This design was run with modified .lib files in place of the original ASAP7 PDK's. Gate delays, capacitances and power were changed (see the excerpt below), so these are not the results of the original ASAP7. The PDK's .lef, .gds and wire RC files are unchanged.

File: config.mk
export PLATFORM = asap7
export DESIGN_NAME = day01_rotation_parser
export DESIGN_NICKNAME = d
export VERILOG_FILES = /design/src/rtl/day01_rotation_parser.sv
export SDC_FILE = /design/constraint.sdc
export NUM_CORES = 1
export LEC_CHECK = 0
export ABC_AREA = 1
export CAP_MARGIN = 20
export CORE_MARGIN = 1
export CORE_UTILIZATION = 45
export CORNER = WC
export DETAILED_ROUTE_END_ITERATION = 8
export DONT_BUFFER_PORTS = 1
export GPL_ROUTABILITY_DRIVEN = 0
export HOLD_SLACK_MARGIN = 12.0
export PLACE_DENSITY = 0.7
export SYNTH_ARGS = -nofsm -noshare
export SYNTH_HDL_FRONTEND = slang
export SYNTH_SLANG_ARGS = --single-unit
export WC_NLDM_LIB_FILES = /design/modified/asap7sc7p5t_AO_RVT_SS_nldm_211120.lib /design/modified/asap7sc7p5t_INVBUF_RVT_SS_nldm_220122.lib /design/modified/asap7sc7p5t_OA_RVT_SS_nldm_211120.lib /design/modified/asap7sc7p5t_SIMPLE_RVT_SS_nldm_211120.lib /design/modified/asap7sc7p5t_SEQ_RVT_SS_nldm_220123.lib
File: constraint.sdc
# times in ps, capacitances in fF
create_clock -name clk -period 855 [get_ports clk]
set_clock_uncertainty 10 [all_clocks]
set_input_delay 42.75 -clock clk [delete_from_list [all_inputs] [get_ports clk]]
set_output_delay 42.75 -clock clk [all_outputs]
set_load 5 [all_outputs]
File: src/rtl/day01_rotation_parser.sv
// day01_rotation_parser
//
// Byte-stream front end for the Day 1 dial solver. It consumes ASCII puzzle
// input one byte per cycle and parses lines of the form
// <'L'|'R'><decimal count>'\n'. Each well-formed line becomes one rotation
// command on a valid/ready output port.
//
// Ports:
//   clk, rst          clock; synchronous active-high reset
//   in_valid/in_data  input byte stream (in_data is ASCII)
//   in_ready          byte accepted when in_valid && in_ready; depends on state only
//   out_valid         command available; held until out_ready
//   out_dir           0 = 'L', 1 = 'R'
//   out_steps         parsed count, saturated at 0xFFFFFFFF
//   out_ready         downstream accepts the command
//   record_count      commands handed off, wraps modulo 2^16
//   err_syntax        sticky: unexpected byte seen
//   err_overflow      sticky: a count exceeded 2^32-1
module day01_rotation_parser (
  input  logic        clk,
  input  logic        rst,
  input  logic        in_valid,
  input  logic [7:0]  in_data,
  output logic        in_ready,
  output logic        out_valid,
  output logic        out_dir,
  output logic [31:0] out_steps,
  input  logic        out_ready,
  output logic [15:0] record_count,
  output logic        err_syntax,
  output logic        err_overflow
);

  typedef enum logic [1:0] {
    S_IDLE,
    S_DIGITS,
    S_EMIT,
    S_SKIP
  } state_t;

  localparam logic [7:0] CH_L  = 8'h4C;
  localparam logic [7:0] CH_R  = 8'h52;
  localparam logic [7:0] CH_LF = 8'h0A;
  localparam logic [7:0] CH_CR = 8'h0D;

  state_t      state;
  logic [31:0] acc;
  logic        nd;
  logic        dir;

  // acc*10 + d at 36 bits. The product of a 32-bit value and 10 always fits,
  // so any bit above bit 31 means overflow and the result saturates.
  // Returns {overflow, value}.
  function automatic logic [32:0] mac_sat(input logic [31:0] a, input logic [3:0] d);
    logic [35:0] p;
    p = ({4'd0, a} * 36'd10) + {32'd0, d};
    if (p[35:32] != 4'd0) begin
      return {1'b1, 32'hFFFF_FFFF};
    end
    return {1'b0, p[31:0]};
  endfunction

  logic        take;
  logic        is_digit;
  logic [32:0] mac_res;

  assign in_ready = (state != S_EMIT);
  assign take     = in_valid && in_ready;
  assign is_digit = (in_data >= 8'h30) && (in_data <= 8'h39);
  assign mac_res  = mac_sat(acc, in_data[3:0]);

  always_ff @(posedge clk) begin
    if (rst) begin
      state        <= S_IDLE;
      acc          <= '0;
      nd           <= 1'b0;
      dir          <= 1'b0;
      out_valid    <= 1'b0;
      out_dir      <= 1'b0;
      out_steps    <= '0;
      record_count <= '0;
      err_syntax   <= 1'b0;
      err_overflow <= 1'b0;
    end else begin
      case (state)
        S_IDLE: begin
          if (take) begin
            if (in_data == CH_L || in_data == CH_R) begin
              dir   <= (in_data == CH_R);
              acc   <= '0;
              nd    <= 1'b0;
              state <= S_DIGITS;
            end else if (in_data != CH_LF && in_data != CH_CR) begin
              err_syntax <= 1'b1;
              state      <= S_SKIP;
            end
          end
        end

        S_DIGITS: begin
          if (take) begin
            if (is_digit) begin
              acc <= mac_res[31:0];
              nd  <= 1'b1;
              if (mac_res[32]) begin
                err_overflow <= 1'b1;
              end
            end else if (in_data == CH_LF) begin
              if (nd) begin
                out_steps <= acc;
                out_dir   <= dir;
                out_valid <= 1'b1;
                state     <= S_EMIT;
              end else begin
                // Direction letter with no count: drop the line.
                err_syntax <= 1'b1;
                state      <= S_IDLE;
              end
            end else if (in_data != CH_CR) begin
              err_syntax <= 1'b1;
              state      <= S_SKIP;
            end
          end
        end

        S_EMIT: begin
          if (out_ready) begin
            out_valid    <= 1'b0;
            record_count <= record_count + 16'd1;
            state        <= S_IDLE;
          end
        end

        S_SKIP: begin
          // Resynchronise on the next line; the '\n' itself is consumed.
          if (take && in_data == CH_LF) begin
            state <= S_IDLE;
          end
        end

        default: state <= S_IDLE;
      endcase
    end
  end

endmodule

File: asap7_excerpts/config.mk
# Excerpt of asap7/config.mk
# The design's config.mk overrides what is set with ?=.
export DONT_USE_CELLS          = *x1p*_ASAP7* *xp*_ASAP7*
export DONT_USE_CELLS          += SDF* ICG*
export MIN_ROUTING_LAYER       ?= M2
export MIN_CLK_ROUTING_LAYER   ?= M4
export MAX_ROUTING_LAYER       ?= M7
File: asap7_excerpts/tech.lef
# Excerpt of asap7/lef/asap7_tech_1x_201209.lef
LAYER M2
  TYPE ROUTING ;
  DIRECTION HORIZONTAL ;
  WIDTH 0.018 ;
  PITCH 0.045 0.036 ;
END M2
LAYER M3
  TYPE ROUTING ;
  DIRECTION VERTICAL ;
  PITCH 0.036 ;
  WIDTH 0.018 ;
END M3
LAYER M4
  TYPE ROUTING ;
  DIRECTION HORIZONTAL ;
  PITCH 0.048 ;
  WIDTH 0.024 ;
END M4
LAYER M5
  TYPE ROUTING ;
  DIRECTION VERTICAL ;
  PITCH 0.048 ;
  WIDTH 0.024 ;
END M5
LAYER M6
  TYPE ROUTING ;
  DIRECTION HORIZONTAL ;
  PITCH 0.064 ;
  WIDTH 0.032 ;
END M6
LAYER M7
  TYPE ROUTING ;
  DIRECTION VERTICAL ;
  PITCH 0.064 ;
  WIDTH 0.032 ;
  TYPE ROUTING ;
  DIRECTION VERTICAL ;
END M7
# Excerpt of asap7/lef/asap7sc7p5t_28_R_1x_220121a.lef
SITE asap7sc7p5t
  CLASS CORE ;
  SIZE 0.054 BY 0.270 ;
END asap7sc7p5t
File: asap7_excerpts/setRC.tcl
# Excerpt of asap7/setRC.tcl
# Resistance in kohm and capacitance in fF, per um of wire. Final timing uses extracted values instead.
set_layer_rc -layer M2 -resistance 4.62311E-02 -capacitance 1.84542E-01
set_layer_rc -layer M3 -resistance 3.63251E-02 -capacitance 1.53955E-01
set_layer_rc -layer M4 -resistance 2.03083E-02 -capacitance 1.89434E-01
set_layer_rc -layer M5 -resistance 1.93005E-02 -capacitance 1.71593E-01
set_layer_rc -layer M6 -resistance 1.18619E-02 -capacitance 1.76146E-01
set_layer_rc -layer M7 -resistance 1.25311E-02 -capacitance 1.47030E-01
set_wire_rc -signal -resistance 3.23151E-02 -capacitance 1.73323E-01
set_wire_rc -clock -resistance 5.13971E-02 -capacitance 1.44549E-01
File: asap7_excerpts/modified/cells.lib
/* modified .lib (not the original values) */
/* An excerpt, not the whole library; the values are the modified ones that the flow read. It holds,
   for a selection of cell families, the type with the most instances after synthesis of the first
   run. It also covers part of the worst setup path after synthesis of the first run. Delay tables
   are given for some arcs of that path, cut to the rows and columns near its slews and loads. Of an
   arc's conditions, only those that set its delay on the path are kept. Further tables are
   examples, with their first few index points only. All files have the units and conditions of the
   first. Everything else is left out. */
/* /design/modified/asap7sc7p5t_AO_RVT_SS_nldm_211120.lib (modified) */
library (asap7sc7p5t_AO_RVT_SS_nldm_211120) {
  delay_model : table_lookup;
  capacitive_load_unit (1,ff);
  leakage_power_unit : "1pW";
  time_unit : "1ps";
  voltage_unit : "1V";
  nom_voltage : 0.63;
  lu_table_template (delay_template_7x7_x1) {
    variable_1 : input_net_transition;
    variable_2 : total_output_net_capacitance;
  }
  cell (AOI21x1_ASAP7_75t_R) {
    area : 0.11664;
    leakage_power () {
      value : 1682.16;
    }
    pin (Y) {
      direction : output;
      function : "(!A1 * !B) + (!A2 * !B)";
      max_capacitance : 23.04;
      timing () {
        related_pin : "A2";
        timing_sense : negative_unate;
        timing_type : combinational;
        cell_rise (delay_template_7x7_x1) {
          index_1 ("5, 10, 20");
          index_2 ("0.36, 0.72");
          values ( \
            "13.2616, 15.7283", \
            "14.742, 17.2295", \
            "17.4094, 19.9514" \
          );
        }
      }
    }
    pin (A1) {
      direction : input;
      capacitance : 0.967683;
    }
    pin (A2) {
      direction : input;
      capacitance : 0.832231;
    }
    pin (B) {
      direction : input;
      capacitance : 1.00237;
    }
  }
}
/* /design/modified/asap7sc7p5t_INVBUF_RVT_SS_nldm_220122.lib (modified) */
library (asap7sc7p5t_INVBUF_RVT_SS_nldm_211120) {
  lu_table_template (delay_template_7x7_x1) {
    variable_1 : input_net_transition;
    variable_2 : total_output_net_capacitance;
  }
  cell (BUFx2_ASAP7_75t_R) {
    area : 0.0729;
    leakage_power () {
      value : 1074.96;
    }
    pin (Y) {
      direction : output;
      function : "A";
      max_capacitance : 92.16;
    }
    pin (A) {
      direction : input;
      capacitance : 0.531825;
    }
  }
  cell (BUFx6f_ASAP7_75t_R) {
    area : 0.1458;
    pin (Y) {
      direction : output;
      function : "A";
      max_capacitance : 184.32;
      timing () {
        related_pin : "A";
        timing_sense : positive_unate;
        timing_type : combinational;
        cell_rise (delay_template_7x7_x1) {
          index_1 ("40, 80");
          index_2 ("5.76, 11.52");
          values ( \
            "24.7599, 29.3564", \
            "31.2052, 35.867" \
          );
        }
      }
    }
    pin (A) {
      direction : input;
      capacitance : 1.1752;
    }
  }
  cell (INVx1_ASAP7_75t_R) {
    area : 0.04374;
    leakage_power () {
      value : 608.156;
    }
    pin (Y) {
      direction : output;
      function : "!A";
      max_capacitance : 46.08;
      timing () {
        related_pin : "A";
        timing_sense : negative_unate;
        timing_type : combinational;
        cell_rise (delay_template_7x7_x1) {
          index_1 ("40, 80, 160");
          index_2 ("0.72, 1.44");
          values ( \
            "21.3778, 28.4358", \
            "28.3337, 38.1616", \
            "37.1108, 50.7327" \
          );
        }
      }
    }
    pin (A) {
      direction : input;
      capacitance : 0.677156;
    }
  }
}
/* /design/modified/asap7sc7p5t_OA_RVT_SS_nldm_211120.lib (modified) */
library (asap7sc7p5t_OA_RVT_SS_nldm_211120) {
  lu_table_template (delay_template_7x7_x1) {
    variable_1 : input_net_transition;
    variable_2 : total_output_net_capacitance;
  }
  cell (OAI21x1_ASAP7_75t_R) {
    area : 0.11664;
    leakage_power () {
      value : 1775.57;
    }
    pin (Y) {
      direction : output;
      function : "(!A1 * !A2) + (!B)";
      max_capacitance : 46.08;
      timing () {
        related_pin : "A2";
        timing_sense : negative_unate;
        timing_type : combinational;
        cell_fall (delay_template_7x7_x1) {
          index_1 ("5, 10, 20");
          index_2 ("0.72, 1.44");
          values ( \
            "8.75776, 11.3095", \
            "9.88632, 12.4462", \
            "11.9364, 14.6" \
          );
        }
      }
    }
    pin (A1) {
      direction : input;
      capacitance : 1.05909;
    }
    pin (A2) {
      direction : input;
      capacitance : 0.900598;
    }
    pin (B) {
      direction : input;
      capacitance : 1.20259;
    }
  }
}
/* /design/modified/asap7sc7p5t_SIMPLE_RVT_SS_nldm_211120.lib (modified) */
library (asap7sc7p5t_SIMPLE_RVT_SS_nldm_211120) {
  lu_table_template (delay_template_7x7_x1) {
    variable_1 : input_net_transition;
    variable_2 : total_output_net_capacitance;
  }
  power_lut_template (power_template_7x7_x1) {
    variable_1 : input_transition_time;
    variable_2 : total_output_net_capacitance;
  }
  cell (AND2x2_ASAP7_75t_R) {
    area : 0.08748;
    leakage_power () {
      value : 1603.51;
    }
    pin (Y) {
      direction : output;
      function : "(A * B)";
      max_capacitance : 92.16;
      timing () {
        related_pin : "A";
        timing_sense : positive_unate;
        timing_type : combinational;
        cell_rise (delay_template_7x7_x1) {
          index_1 ("5, 10");
          index_2 ("1.44, 2.88");
          values ( \
            "31.7314, 38.0939", \
            "33.3304, 39.6898" \
          );
        }
      }
    }
    pin (A) {
      direction : input;
      capacitance : 0.572795;
    }
    pin (B) {
      direction : input;
      capacitance : 0.627697;
    }
  }
  cell (FAx1_ASAP7_75t_R) {
    area : 0.20412;
    pin (CON) {
      direction : output;
      function : "(!A * !B) + (!A * !CI) + (!B * !CI)";
      max_capacitance : 46.08;
    }
    pin (SN) {
      direction : output;
      function : "(A * B * !CI) + (A * !B * CI) + (!A * B * CI) + (!A * !B * !CI)";
      max_capacitance : 46.08;
      timing () {
        related_pin : "A";
        timing_sense : positive_unate;
        timing_type : combinational;
        when : "(!B * CI)";
        cell_rise (delay_template_7x7_x1) {
          index_1 ("40, 80");
          index_2 ("1.44, 2.88");
          values ( \
            "59.7992, 89.3298", \
            "66.8413, 96.59" \
          );
        }
      }
    }
    pin (A) {
      direction : input;
      capacitance : 1.73186;
    }
    pin (B) {
      direction : input;
      capacitance : 1.89496;
    }
    pin (CI) {
      direction : input;
      capacitance : 1.43798;
    }
  }
  cell (MAJx2_ASAP7_75t_R) {
    area : 0.13122;
    leakage_power () {
      value : 1641.3;
    }
    pin (Y) {
      direction : output;
      function : "(A * B) + (A * C) + (B * C)";
      max_capacitance : 92.16;
    }
    pin (A) {
      direction : input;
      capacitance : 0.572556;
    }
    pin (B) {
      direction : input;
      capacitance : 1.07762;
    }
    pin (C) {
      direction : input;
      capacitance : 0.9091;
    }
  }
  cell (NAND2x1_ASAP7_75t_R) {
    area : 0.08748;
    leakage_power () {
      value : 785.323;
    }
    pin (Y) {
      direction : output;
      function : "(!A) + (!B)";
      max_capacitance : 46.08;
      internal_power () {
        related_pin : "B";
        rise_power (power_template_7x7_x1) {
          index_1 ("5, 10, 20");
          index_2 ("0.72, 1.44");
          values ( \
            "0.188897, 0.194806", \
            "0.181139, 0.188538", \
            "0.175115, 0.179106" \
          );
        }
      }
    }
    pin (A) {
      direction : input;
      capacitance : 0.767666;
    }
    pin (B) {
      direction : input;
      capacitance : 0.767289;
    }
  }
  cell (NAND3x2_ASAP7_75t_R) {
    area : 0.2916;
    pin (Y) {
      direction : output;
      function : "(!A) + (!B) + (!C)";
      max_capacitance : 92.16;
      timing () {
        related_pin : "B";
        timing_sense : negative_unate;
        timing_type : combinational;
        cell_rise (delay_template_7x7_x1) {
          index_1 ("10, 20, 40");
          index_2 ("5.76, 11.52");
          values ( \
            "33.2786, 51.529", \
            "36.6165, 54.7493", \
            "43.4559, 61.9319" \
          );
        }
      }
    }
    pin (A) {
      direction : input;
      capacitance : 2.04781;
    }
    pin (B) {
      direction : input;
      capacitance : 1.99969;
    }
    pin (C) {
      direction : input;
      capacitance : 1.8312;
    }
  }
  cell (NOR2x1_ASAP7_75t_R) {
    area : 0.08748;
    leakage_power () {
      value : 622.164;
    }
    pin (Y) {
      direction : output;
      function : "(!A * !B)";
      max_capacitance : 46.08;
      timing () {
        related_pin : "A";
        timing_sense : negative_unate;
        timing_type : combinational;
        cell_fall (delay_template_7x7_x1) {
          index_1 ("40, 80");
          index_2 ("0.72, 1.44");
          values ( \
            "31.2295, 37.4153", \
            "43.0086, 51.3225" \
          );
        }
      }
    }
    pin (A) {
      direction : input;
      capacitance : 0.893195;
    }
    pin (B) {
      direction : input;
      capacitance : 0.907871;
    }
  }
  cell (OR3x1_ASAP7_75t_R) {
    area : 0.08748;
    leakage_power () {
      value : 1141.65;
    }
    pin (Y) {
      direction : output;
      function : "(A) + (B) + (C)";
      max_capacitance : 46.08;
      timing () {
        related_pin : "A";
        timing_sense : positive_unate;
        timing_type : combinational;
        cell_rise (delay_template_7x7_x1) {
          index_1 ("5, 10, 20");
          index_2 ("0.72, 1.44");
          values ( \
            "18.6733, 23.4039", \
            "20.3661, 25.12", \
            "23.7421, 28.4708" \
          );
        }
      }
    }
    pin (A) {
      direction : input;
      capacitance : 0.664507;
    }
    pin (B) {
      direction : input;
      capacitance : 0.618193;
    }
    pin (C) {
      direction : input;
      capacitance : 0.618823;
    }
  }
  cell (XOR2x2_ASAP7_75t_R) {
    area : 0.16038;
    leakage_power () {
      value : 1678.68;
    }
    pin (Y) {
      direction : output;
      function : "(A * !B) + (!A * B)";
      max_capacitance : 92.16;
      timing () {
        related_pin : "A";
        timing_sense : positive_unate;
        timing_type : combinational;
        when : "!B";
        cell_fall (delay_template_7x7_x1) {
          index_1 ("10, 20, 40, 80");
          index_2 ("1.44, 2.88");
          values ( \
            "34.9508, 39.6863", \
            "37.3623, 42.0968", \
            "42.8498, 47.5301", \
            "52.5684, 57.4063" \
          );
        }
      }
      timing () {
        related_pin : "A";
        timing_sense : negative_unate;
        timing_type : combinational;
        when : "B";
        cell_fall (delay_template_7x7_x1) {
          index_1 ("5, 10, 20, 40, 80");
          index_2 ("1.44, 2.88");
          values ( \
            "32.9758, 36.8892", \
            "34.3479, 38.1557", \
            "36.9198, 40.7567", \
            "41.549, 45.3965", \
            "47.8185, 51.6633" \
          );
        }
      }
      internal_power () {
        related_pin : "B";
        when : "!A";
        rise_power (power_template_7x7_x1) {
          index_1 ("5, 10");
          index_2 ("1.44, 2.88, 5.76");
          values ( \
            "0.208194, 0.214562, 0.221719", \
            "0.206916, 0.213027, 0.220243" \
          );
        }
      }
    }
    pin (A) {
      direction : input;
      capacitance : 0.83031;
    }
    pin (B) {
      direction : input;
      capacitance : 0.883133;
    }
  }
}
/* /design/modified/asap7sc7p5t_SEQ_RVT_SS_nldm_220123.lib (modified) */
library (asap7sc7p5t_SEQ_RVT_SS_nldm_220123) {
  lu_table_template (delay_template_7x7) {
    variable_1 : input_net_transition;
    variable_2 : total_output_net_capacitance;
  }
  power_lut_template (passive_power_template_7x1) {
    variable_1 : input_transition_time;
  }
  cell (DFFHQNx1_ASAP7_75t_R) {
    area : 0.2916;
    leakage_power () {
      value : 2235.25;
    }
    pin (QN) {
      direction : output;
      function : "IQN";
      max_capacitance : 46.08;
      timing () {
        related_pin : "CLK";
        timing_sense : non_unate;
        timing_type : rising_edge;
        cell_fall (delay_template_7x7) {
          index_1 ("5, 10");
          index_2 ("1.44, 2.88, 5.76");
          values ( \
            "74.934, 87.6195, 106.088", \
            "76.6883, 89.3866, 107.86" \
          );
        }
      }
    }
    pin (CLK) {
      direction : input;
      capacitance : 0.410907;
      internal_power () {
        when : "(!D * !QN)";
        fall_power (passive_power_template_7x1) {
          index_1 ("5, 10, 20");
          values ( \
            "0.500945, 0.498611, 0.494063" \
          );
        }
      }
    }
    pin (D) {
      direction : input;
      capacitance : 0.482748;
    }
    ff (IQN,IQNN) {
      clocked_on : "CLK";
      next_state : "!D";
    }
  }
}
# results with the modified .lib
* After elaboration in Yosys (flattened, before gate mapping)
Index checks and enable logic that the tools add are counted.
** Cells by class
- Add/subtract/negate cells :: 2
- Multiply operators :: 1
- Order comparisons :: 2
- Bitwise operators :: 1
- Reduce and logical (&&, ||, !) cells :: 17
- Mux-type cells :: 39
- Equality and inequality tests :: 23
** Operator list (number)
- 32-bit 2-to-1 mux :: 4
- 33-bit 2-to-1 mux :: 2
- 32-bit case mux with 2 select lines :: 1
- 36-bit by 4-bit adder with 36-bit output :: 1
- 32-bit by 3-bit multiplier with 35-bit output, second input constant :: 1
- 2-bit != test, second input constant :: 12
- 2-bit 2-to-1 mux :: 10
- 1-bit 2-to-1 mux :: 18
- 16-bit by 1-bit adder with 16-bit output, second input constant :: 1
- 8-bit by 7-bit == test with 1-bit output, second input constant :: 2
- 8-bit by 4-bit != test with 1-bit output, second input constant :: 2
- 5-bit AND reduction :: 2
- 3-bit != test, second input constant :: 3
- 8-bit by 4-bit == test with 1-bit output, second input constant :: 1
- 8-bit by 6-bit >= comparator with 1-bit output, second input constant :: 1
- 8-bit by 6-bit <= comparator with 1-bit output, second input constant :: 1
- 2-bit case mux with 4 select lines :: 1
- 8-bit AND reduction :: 1
- 7-bit AND reduction :: 1
- 1-bit case mux with 2 select lines :: 3
- 6-bit AND reduction :: 1
- 2-bit == test, second input constant :: 2
- 1-bit logical AND :: 4
- 4-bit AND reduction :: 1
- other kinds (8) :: 9
** Storage, ports and cells
- Register bits after elaboration :: 88
- Output and inout port bits :: 53
- Input port bits :: 12

* Longest topological paths before layout
Gate-level depths: netlist of the first run.
- Depth after elaboration :: 8
- Gate-level depth with buffers :: 22

* Worst setup path before layout of the first run
Ideal clock, no wire load.
- Kind :: reg-to-reg
- Start point :: register acc[6]
- End point :: register acc[2]
- Path slack :: 45.1 ps
- Period minus slack after synthesis :: 809.9 ps
- Data arrival time :: 770.8 ps
- Stages on the path, launching flop included :: 21
- Cells stage by stage :: DFFHQNx1 INVx2 FAx1 INVx1 NAND2x1 NOR2x1 INVx1 OAI21x1 NAND2x1 NAND2x1 XOR2x2 NAND2x1 INVx1 NAND2x1 NOR2x2 NAND3x1 XOR2x2 NAND3x2 BUFx6f OAI21x1 AOI21x1
** Between the ends
- Longest elaborated chain between the ends :: 8
** Ends and longest elaborated chain
- from (decl) :: line 47 : logic [31:0] acc;
- from (signal assigned) :: line 103 : acc <= mac_res[31:0];
- 32-bit by 3-bit multiplier with 35-bit output :: line 56 : p = ({4'd0, a} * 36'd10) + {32'd0, d};
- 36-bit by 4-bit adder with 36-bit output :: line 56
- 4-bit nonzero test :: line 57 : if (p[35:32] != 4'd0) begin
- 1-bit 2-to-1 mux :: line 57
- 33-bit 2-to-1 mux :: line 60 : return {1'b0, p[31:0]};
- 32-bit 2-to-1 mux :: line 102 : if (is_digit) begin
- 32-bit 2-to-1 mux :: line 101 : if (take) begin
- 32-bit case mux with 2 select lines :: line 85 : case (state)
No other way between the ends. The select of a mux whose other input is x is not followed.
A chain may end at the register's enable or synchronous reset.

* Worst setup path after layout of the first run
- Start point :: register acc[0]
- End point :: register acc[0]
The elaborated chain is that of the path after synthesis.

* Cells and area after synthesis of the first run, for the excerpt's cell types
** Instances and area
- INVx1 :: number 190, total area 8.311 um^2
- NAND2x1 :: number 166, total area 14.522 um^2
- XOR2x2 :: number 94, total area 15.076 um^2
- OAI21x1 :: number 92, total area 10.731 um^2
- DFFHQNx1 :: number 88, total area 25.661 um^2
- NOR2x1 :: number 68, total area 5.949 um^2
- AOI21x1 :: number 56, total area 6.532 um^2
- BUFx2 :: number 24, total area 1.750 um^2
- AND2x2 :: number 20, total area 1.750 um^2
- OR3x1 :: number 12, total area 1.050 um^2
- BUFx6f :: number 8, total area 1.166 um^2
- MAJx2 :: number 7, total area 0.919 um^2
- NAND3x2 :: number 5, total area 1.458 um^2
- FAx1 :: number 5, total area 1.021 um^2
- other types (24) :: number 224, total area 24.771 um^2
- all cells :: number 1059, total area 120.664 um^2

* Worst setup path after synthesis of the first run, arc by arc
Ideal clock, no wire load.
** Launch
- Kind :: reg-to-reg
- Clock arrival at the launching flip-flop :: 0.0 ps
** Arcs
- DFFHQNx1 :: arc CLK -> QN, edge in and out rise -> fall, slew at the input 0.0 ps, output load 4.80 fF, cell delay 98.2 ps
- INVx2 :: arc A -> Y, edge in and out fall -> rise, slew at the input 70.6 ps, output load 4.85 fF, cell delay 44.4 ps
- FAx1 :: arc A -> SN, edge in and out rise -> rise, slew at the input 54.3 ps, output load 2.74 fF, cell delay 89.0 ps
- INVx1 :: arc A -> Y, edge in and out rise -> fall, slew at the input 104.8 ps, output load 3.05 fF, cell delay 53.2 ps
- NAND2x1 :: arc A -> Y, edge in and out fall -> rise, slew at the input 57.8 ps, output load 2.64 fF, cell delay 45.2 ps
- NOR2x1 :: arc A -> Y, edge in and out rise -> fall, slew at the input 54.7 ps, output load 1.42 fF, cell delay 42.3 ps
- INVx1 :: arc A -> Y, edge in and out fall -> rise, slew at the input 41.7 ps, output load 1.06 fF, cell delay 25.1 ps
- OAI21x1 :: arc A1 -> Y, edge in and out rise -> fall, slew at the input 29.2 ps, output load 1.57 fF, cell delay 16.4 ps
- NAND2x1 :: arc A -> Y, edge in and out fall -> rise, slew at the input 23.3 ps, output load 1.67 fF, cell delay 27.0 ps
- NAND2x1 :: arc B -> Y, edge in and out rise -> fall, slew at the input 34.6 ps, output load 0.83 fF, cell delay 16.8 ps
- XOR2x2 :: arc A -> Y, edge in and out fall -> fall, slew at the input 18.1 ps, output load 1.89 fF, cell delay 38.4 ps
- NAND2x1 :: arc B -> Y, edge in and out fall -> rise, slew at the input 17.9 ps, output load 1.54 fF, cell delay 21.6 ps
- INVx1 :: arc A -> Y, edge in and out rise -> fall, slew at the input 33.7 ps, output load 0.77 fF, cell delay 17.8 ps
- NAND2x1 :: arc B -> Y, edge in and out fall -> rise, slew at the input 17.8 ps, output load 2.96 fF, cell delay 30.6 ps
- NOR2x2 :: arc A -> Y, edge in and out rise -> fall, slew at the input 51.9 ps, output load 2.53 fF, cell delay 39.7 ps
- NAND3x1 :: arc A -> Y, edge in and out fall -> rise, slew at the input 39.0 ps, output load 0.77 fF, cell delay 24.8 ps
- XOR2x2 :: arc A -> Y, edge in and out rise -> fall, slew at the input 39.3 ps, output load 1.93 fF, cell delay 42.7 ps
- NAND3x2 :: arc B -> Y, edge in and out fall -> rise, slew at the input 18.1 ps, output load 6.09 fF, cell delay 37.0 ps
- BUFx6f :: arc A -> Y, edge in and out rise -> rise, slew at the input 61.9 ps, output load 9.01 fF, cell delay 30.9 ps
- OAI21x1 :: arc A2 -> Y, edge in and out rise -> fall, slew at the input 19.6 ps, output load 0.83 fF, cell delay 12.3 ps
- AOI21x1 :: arc A2 -> Y, edge in and out fall -> rise, slew at the input 17.1 ps, output load 0.48 fF, cell delay 17.5 ps
** At the end point
- Data arrival time :: 770.8 ps
- Data required time :: 815.9 ps
- Path slack :: 45.1 ps

# results with the modified .lib
==> key figures, run 1 <==
Route
  – Vias post-DR: 8001
  – Routed Antenna Nets: 0
  – M4 WL: 153 um
  – WL per Instance: 1.88 um
  – DRC viols: 0
  – WL final: 2.23 mm
  – Drt first pass iters: 2
  – M3 routed WL: 1.17 mm
  – DR iter-0 viols: 86
  – WL M2: 871 um
  – Vias per cell: 6.73

Yosys
  – Synth Net Count: 1076
  – Post-synthesis compound-gate area fraction: 24.6%
  – Synth unique cells: 38
  – Post-synthesis xor/xnor area fraction: 15.1%
  – Mapped cell area: 121 um^2
  – Sequential fraction of the synthesis area: 21.3%
  – Mean Syn Cell Area: 0.114 um^2
  – Synth Instances: 1059
  – Adder-Cell Fraction of Synth Area: 1.61%
  – Number of synthesized register bits: 88
  – Simple-gate share of the synthesized area: 27.3%
  – Largest family of logic cells by synthesized area: simple AND/OR/NAND/NOR gates
  – Yosys Warn Count: 1

Clocking
  – H-tree lvl count: 3
  – Max clock buf depth: 2
  – Clock Latency Late Sink: 64 ps
  – CTS Sinks: 88
  – CTS buffer count: 9
  – CTS Root Cell: BUFx4
  – Post-cts resize count: 0
  – CTS tree: done
  – CTS clock-pin slew for the worst setup and hold paths: 30 ps

Min path
  – Hold Crit Depth: 4
  – Hold WC Path Type: in -> reg
  – Hold path startpoint: in_data[1]
  – Min-Delay Endpoint: acc[2]$_SDFFE_PP0P_

Power
  – Pwr dens: 1730 mW/mm^2
  – Int Pwr: 157 uW
  – Max VDD drop: 1.04 mV
  – Switching Fraction: 26.6%
  – Clk pwr share: 30.7%
  – Leak: 1.24 uW
  – NetSw: 57.3 uW
  – Combinational power share: 17.2%
  – Part of the power in registers: 52.1%

Floorplanning
  – Die ar.: 338 um^2
  – Core box area: 264 um^2
  – Initial core utilization: 45.7%
  – Std-Cell Rows: 60
  – Die Span Y: 18.4 um
  – IO Pins: 65
  – Die width: 18.4 um

STA
  – Setup TNS: 0 ps
  – PnR worst setup slack: 40.0 ps
  – Fin crit share: 95.3%
  – Setup Viol. Count Final: 0
  – Slew HR: 22.6%
  – F_max: 1230 MHz
  – Min Clock Period, post-route: 815 ps
  – Pins Over Slew Limit: 0
  – Final hold violation count: 0
  – Worst-margin pin slew: 248 ps
  – RSZ-0062 raised after global routing: no

Critical path
  – Worst path cell trace: NOR2x1 -> NAND2x1 -> INVx1 -> FAx1 -> BUFx3 -> XOR2x2 -> NOR2x2 -> NAND3x2 -> NOR2x2 -> NAND2x1 -> NOR2x1 -> NAND3x1 -> NOR2x2 -> NAND3x1 -> XOR2x2 -> NAND3x2 -> BUFx6f -> OAI21x1 -> AOI21x1 -> BUFx2
  – Crit path arrival time: 856 ps
  – Cell mode on critical path: NOR2x2
  – CP Capture Type: flip-flop
  – R2R Path End: acc[0]$_SDFFE_PP0P_
  – Crit Path Class: reg -> reg
  – Worst stage delay on the critical path: 95 ps
  – Critical path's slowest cell: DFFHQNx1
  – CP Launch Type: flip-flop
  – CP Data Required Time: 896 ps
  – Worst r2r src: acc[0]$_SDFFE_PP0P_
  – Worst reg2reg path depth: 20
  – Setup slack, reg-to-reg: 40 ps
  – Worst Path Max Fanout: 33

Outcome
  – Status: finished clean

Layout
  – Final #Nets: 1081
  – Area Overhead vs Synth: 3.40%
  – ANT cells: 0
  – Fraction of layout cells with a size suffix above 1: 29.9%

Placement
  – Port-buffer cells: 0
  – Pre-CTS WS: 20.4 ps
  – Post-DP HPWL: 1.81 mm

Global route
  – Total congestion overflow: 0
  – Total GRT Usage: 7.95%
  – Largest net degree at the start of global routing: 39
  – Number of global-route vias before repair: 7451
  – First-pass GRT wire length: 3.56 mm

Job
  – Max cap viols: 0
state kept, by name, summed over array words and instances (netlist names):
register and count:
acc 32, out_steps 32, record_count 16, state 2, dir 1, err_overflow 1, err_syntax 1, nd 1
out_dir 1, out_valid 1
power groups by stage:
stage | clock (uW) | combinational (uW) | sequential (uW)
5_1_grt | 69.6 | 38.8 | 112
6_report | 66.1 | 36.9 | 112
4_1_cts | 66.5 | 36.9 | 112
2_1_floorplan | 0 | 36.9 | 116
3_3_place_gp | 0 | 35.0 | 116
3_5_place_dp | 0 | 35.1 | 116
synth_stat cells:
cell,instances,area (um^2)
XOR2x2,94,15.1
BUFx4f,3,0.350
FAx1,5,1.02
OR4x1,5,0.510
OR5x1,4,0.467
NAND2x2,11,1.60
DFFHQNx1,88,25.7
XOR2x1,1,0.175
BUFx3,1,0.0875
AOI211x1,1,0.175
BUFx6f,8,1.17
OA211x2,4,0.467
INVx2,10,0.583
AND3x1,20,1.75
AO21x1,27,2.36
NOR3x1,1,0.160
OAI21x1,92,10.7
OA21x2,85,8.68
AND5x1,1,0.117
NAND3x2,5,1.46
AND3x2,1,0.102
MAJx2,7,0.919
NOR2x1,68,5.95
XNOR2x2,16,2.57
AND2x2,20,1.75
OR2x2,7,0.612
OR3x1,12,1.05
AND4x1,1,0.102
NAND2x1,166,14.5
OA22x2,3,0.437
NOR2x2,8,1.17
XNOR2x1,2,0.350
INVx1,190,8.31
AO221x1,1,0.146
NAND3x1,10,1.60
BUFx2,24,1.75
AOI21x1,56,6.53
AOI221x1,1,0.204
kinds of logic (layout without fill, tap and decap cells):
| kind of cell | count (synthesis) | after routing |
|---|---|---|
| DFF | 88 | 88 |
| buffers and inverters | 236 | 246 |
| xor gates and xnor gates | 113 | 113 |
| adders and majority gates | 12 | 12 |
| AOI/OAI and AO/OA | 270 | 270 |
| and+or+nand+nor | 340 | 340 |
layer usage:
metal  vias to the layer above  global-route usage (%)  share of wire, %
M1                        3299                       -                 -
M2                        4355                    17.6                39
M3                         287                    17.5                52
M4                          60                    2.20               6.9
M5                           0                    1.04               1.7
M6                           0                       0                 0
M7                           -                       0                 0
critical path, delay by kind of cell, from the launching register on:
| kind | cells | cell delay [ps] |
|---|---|---|
| buf+inv | 4 | 126 |
| flops | 1 | 95 |
| simple gates | 11 | 398 |
| fa+ha+maj | 1 | 40 |
| compound gates | 2 | 43 |
| xor+xnor | 2 | 78 |
area by class of cell:
| cell class | instances | area, um^2 |
|---|---|---|
| repair buffers | 30 | 2.29 |
| well taps | 120 | 3.50 |
| clock buffers | 11 | 1.20 |
| clock inverters | 5 | 0.423 |
| fillers | 1410 | 139 |
| multi-input cells | 735 | 82.8 |
| flip-flops and latches | 88 | 25.7 |
| inverters | 200 | 8.92 |
what timing repair did:
| item | CTS | global route |
|---|---|---|
| setup buffers | 0 | 7 |
| setup endpoints to repair | 0 | 33 |
| hold buffers | 8 | 0 |
| hold endpoints to repair | 40 | 0 |
how the worst max path moves through the flow:
stage / from / end / slack [ps] / cells past startpoint
2_1_floorplan: acc[6]$_SDFFE_PP0P_ / acc[2]$_SDFFE_PP0P_ / 45 / 20
3_3_place_gp: acc[0]$_SDFFE_PP0P_ / acc[8]$_SDFFE_PP0P_ / 41 / 20
5_1_grt: acc[0]$_SDFFE_PP0P_ / acc[0]$_SDFFE_PP0P_ / 3 / 20
3_5_place_dp: acc[0]$_SDFFE_PP0P_ / acc[3]$_SDFFE_PP0P_ / 20 / 20
6_report: acc[0]$_SDFFE_PP0P_ / acc[0]$_SDFFE_PP0P_ / 40 / 20
4_1_cts: acc[0]$_SDFFE_PP0P_ / acc[0]$_SDFFE_PP0P_ / 5 / 21
placed cells by master, fill, tap and decap left out, types with 3 or more instances in the layout:
| master | instances |
|---|---|
| INVx1 | 188 |
| NAND2x1 | 166 |
| XOR2x2 | 94 |
| OAI21x1 | 92 |
| DFFHQNx1 | 88 |
| OA21x2 | 85 |
| NOR2x1 | 68 |
| AOI21x1 | 56 |
| BUFx2 | 28 |
| AO21x1 | 27 |
| AND3x1 | 20 |
| AND2x2 | 20 |
| XNOR2x2 | 16 |
| INVx2 | 12 |
| OR3x1 | 12 |
| NAND2x2 | 11 |
| NAND3x1 | 10 |
| BUFx4 | 9 |
| NOR2x2 | 8 |
| MAJx2 | 7 |
| OR2x2 | 7 |
| OR4x1 | 5 |
| NAND3x2 | 5 |
| FAx1 | 5 |
| OR5x1 | 4 |
| OA211x2 | 4 |
| OA22x2 | 3 |
| INVx3 | 3 |
through the flow:
| step | std cells | utilization (%) | hold slack, ps | power [uW] | area [um^2] |
|---|---|---|---|---|---|
| after floorplan | 1059 | - | 42.3 | 153 | 121 |
| after global placement | 1158 | 46.2 | 29.2 | 151 | 122 |
| after detailed placement | 1158 | 46.2 | 30.4 | 151 | 122 |
| after CTS | 1182 | 47.0 | 14.4 | 216 | 124 |
| after global routing | 1189 | 47.2 | 15.8 | 221 | 125 |
| final | 1189 | 47.2 | 15.0 | 215 | 125 |
No activity file was read; power rests on OpenSTA's default activity.
==> inputs of run 2 (changes only) <==
--- a/config.mk
+++ b/config.mk
@@ -8,13 +8,13 @@
 export ABC_AREA = 1
 export CAP_MARGIN = 20
 export CORE_MARGIN = 1
-export CORE_UTILIZATION = 45
+export CORE_UTILIZATION = 40
 export CORNER = WC
 export DETAILED_ROUTE_END_ITERATION = 8
 export DONT_BUFFER_PORTS = 1
 export GPL_ROUTABILITY_DRIVEN = 0
 export HOLD_SLACK_MARGIN = 12.0
-export PLACE_DENSITY = 0.7
+export PLACE_DENSITY = 0.65
 export SYNTH_ARGS = -nofsm -noshare
 export SYNTH_HDL_FRONTEND = slang
 export SYNTH_SLANG_ARGS = --single-unit
# results with the modified .lib
==> run 2 against run 1 <==
Die area up 11%. Sequential cell count did not move. Final cell count grew 0.93%. Non-clock buffer count increased by 4. Count of clock-buffer cells in the layout increased by 1. Worst hold slack improved by 0.51 ps. Power rose by 2.2%. Critical path type unchanged. Critical endpoint is now acc[5]$_SDFFE_PP0P_. Largest cell class unchanged.
==> key figures, run 2 (synthesis results as in run 1) <==
Power
  – Pwr dens: 1750 mW/mm^2 (was 1730 mW/mm^2)
  – NetSw: 55.4 uW (was 57.3 uW)
  – Switching Fraction: 25.2% (was 26.6%)
  – Part of the power in registers: 51.0% (was 52.1%)
  – Max VDD drop: 1.04 mV (about the same)
  – Int Pwr: 163 uW (was 157 uW)
  – Leak: 1.25 uW (was 1.24 uW)
  – Clk pwr share: 32.2% (was 30.7%)
  – Combinational power share: 16.8% (was 17.2%)

Critical path
  – Worst r2r src: acc[0]$_SDFFE_PP0P_ (unchanged)
  – Worst stage delay on the critical path: 97 ps (was 95 ps)
  – CP Capture Type: flip-flop (unchanged)
  – Crit Path Class: reg -> reg (unchanged)
  – Crit path arrival time: 851 ps (was 856 ps)
  – Setup slack, reg-to-reg: 31 ps (was 40 ps)
  – Worst Path Max Fanout: 33 (unchanged)
  – CP Data Required Time: 882 ps (was 896 ps)
  – Worst reg2reg path depth: 21 (was 20)
  – Worst path cell trace: NOR2x1 -> NAND2x1 -> INVx1 -> FAx1 -> BUFx3 -> AOI21x1 -> AOI21x1 -> OAI21x1 -> XOR2x2 -> NAND3x1 -> INVx1 -> NAND2x1 -> NOR2x1 -> NAND3x1 -> NOR2x2 -> NAND3x1 -> XOR2x2 -> NAND3x2 -> BUFx5 -> OAI21x1 -> AOI21x1 (was NOR2x1 -> NAND2x1 -> INVx1 -> FAx1 -> BUFx3 -> XOR2x2 -> NOR2x2 -> NAND3x2 -> NOR2x2 -> NAND2x1 -> NOR2x1 -> NAND3x1 -> NOR2x2 -> NAND3x1 -> XOR2x2 -> NAND3x2 -> BUFx6f -> OAI21x1 -> AOI21x1 -> BUFx2)
  – CP Launch Type: flip-flop (unchanged)
  – R2R Path End: acc[5]$_SDFFE_PP0P_ (was acc[0]$_SDFFE_PP0P_)
  – Critical path's slowest cell: DFFHQNx1 (unchanged)

STA
  – Slew HR: 24.2% (was 22.6%)
  – Worst Hold Margin: 15.5 ps (was 15.0 ps)
  – Pins Over Slew Limit: 0 (unchanged)
  – RSZ-0062 raised after global routing: no (unchanged)
  – Fin crit share: 96.4% (was 95.3%)
  – Min Clock Period, post-route: 824 ps (was 815 ps)
  – Setup Viol. Count Final: 0 (unchanged)
  – F_max: 1210 MHz (was 1230 MHz)
  – Final hold violation count: 0 (unchanged)
  – Setup TNS: 0 ps (unchanged)
  – Worst-margin pin slew: 243 ps (was 248 ps)

Floorplanning
  – Die Span Y: 19.4 um (was 18.4 um)
  – Core box area: 300 um^2 (was 264 um^2)
  – IO Pins: 65 (unchanged)
  – Std-Cell Rows: 64 (was 60)
  – Die width: 19.4 um (was 18.4 um)
  – Die ar.: 375 um^2 (was 338 um^2)
  – Initial core utilization: 40.3% (was 45.7%)

Layout
  – Final #Nets: 1085 (was 1081)
  – Fraction of layout cells with a size suffix above 1: 30.1% (was 29.9%)
  – Fin cells: 1200 (was 1189)
  – Area Overhead vs Synth: 3.92% (was 3.40%)
  – Fin area: 125 um^2 (about the same)
  – Biggest regs: acc: 32 flops, out_steps: 32 flops, record_count: 16 flops (unchanged)
  – ANT cells: 0 (unchanged)
  – Most frequent cells in the layout: 188 x INVx1, 166 x NAND2x1, 94 x XOR2x2 (unchanged)
  – Commonest non-fill, non-tap cell in the layout: INVx1 (unchanged)
  – Final Util: 41.9% (was 47.2%)

Route
  – Routed Antenna Nets: 0 (unchanged)
  – Drt first pass iters: 3 (was 2)
  – Vias post-DR: 7896 (was 8001)
  – Vias per cell: 6.58 (was 6.73)
  – WL per Instance: 1.88 um (about the same)
  – DRC viols: 0 (unchanged)
  – WL final: 2.25 mm (was 2.23 mm)
  – DR iter-0 viols: 87 (was 86)

Clocking
  – Max clock buf depth: 2 (unchanged)
  – CTS buffer count: 9 (unchanged)
  – CTS clock-pin slew for the worst setup and hold paths: 26 ps (was 30 ps)
  – Post-cts resize count: 0 (unchanged)
  – CTS Root Cell: BUFx4 (unchanged)
  – CTS Sinks: 88 (unchanged)
  – CTS tree: done (unchanged)
  – H-tree lvl count: 3 (unchanged)
  – Clock Latency Late Sink: 64 ps (about the same)

Job
  – Max cap viols: 0 (unchanged)

Global route
  – Total congestion overflow: 0 (unchanged)
  – Total GRT Usage: 7.61% (was 7.95%)
  – First-pass GRT wire length: 3.66 mm (was 3.56 mm)
  – Largest net degree at the start of global routing: 39 (unchanged)
  – Number of global-route vias before repair: 7518 (was 7451)

Placement
  – Cells after DPL: 1168 (was 1158)
  – Post-DP HPWL: 1.83 mm (was 1.81 mm)
  – Port-buffer cells: 0 (unchanged)
  – Placed inst area: 122 um^2 (about the same)

Outcome
  – Status: finished clean (unchanged)

Min path
  – Hold WC Path Type: in -> reg (unchanged)
  – Hold path startpoint: in_data[1] (unchanged)
  – Hold Crit Depth: 4 (unchanged)
  – Min-Delay Endpoint: acc[2]$_SDFFE_PP0P_ (unchanged)
run 2: critical path: cells and delay by family (launching register included):
family                   cells  cell delay (ps)
XOR/XNOR                     2               91
adder cells (fa/ha/maj)      1               29
AO/OA/AOI/OAI                5              113
flip-flops                   1               97
AND/OR/NAND/NOR              9              306
buffers and inverters        4              126
run 2: power groups by stage:
stage                     Clock, uW  Sequential, uW  Combinational [uW]
after floorplan                   0             116                36.9
after global placement            0             116                34.9
after detailed placement          0             116                35.1
after CTS                      71.8             112                37.1
after global routing           75.0             112                38.6
final                          70.8             112                36.9
run 2: through the flow:
stage / total power, uW / setup slack (ps)
floorplan: 153 / 45.1
global placement: 151 / 25.8
detailed placement: 151 / 13.4
CTS: 221 / 7.10
global route: 226 / 0.710
finish: 220 / 31.0
run 2: worst max-delay path by stage:
| stage | to | slack (ps) | startpoint |
|---|---|---|---|
| 2_1_floorplan | acc[2]$_SDFFE_PP0P_ | 45 | acc[6]$_SDFFE_PP0P_ |
| 5_1_grt | acc[5]$_SDFFE_PP0P_ | 0.7 | acc[0]$_SDFFE_PP0P_ |
| 3_3_place_gp | acc[7]$_SDFFE_PP0P_ | 26 | acc[0]$_SDFFE_PP0P_ |
| 4_1_cts | acc[6]$_SDFFE_PP0P_ | 7 | acc[0]$_SDFFE_PP0P_ |
| 3_5_place_dp | err_overflow$_SDFFE_PP0P_ | 13 | acc[0]$_SDFFE_PP0P_ |
| 6_report | acc[5]$_SDFFE_PP0P_ | 31 | acc[0]$_SDFFE_PP0P_ |
run 2: metal layers:
metal	wire, um	global-route usage (%)	up-vias
M1	-	-	3308
M2	899	16.8	4310
M3	1180	16.4	223
M4	139	2.39	55
M5	36	1.03	0
M6	0	0	0
M7	0	0	-
run 2: area by class of cell:
class	instances	area, um^2
timing repair buffer	34	2.57
sequential	88	25.7
inverter	200	8.92
clock inverter	3	0.262
clock buffer	12	1.47
multi-input combinational	735	82.8
fill	1594	174
tap	128	3.73
run 2: what timing repair did:
item,in CTS,in global routing
endpoints found under the hold margin,40,0
setup buffers,0,8
setup endpoints to repair,0,33
hold buffers,9,0
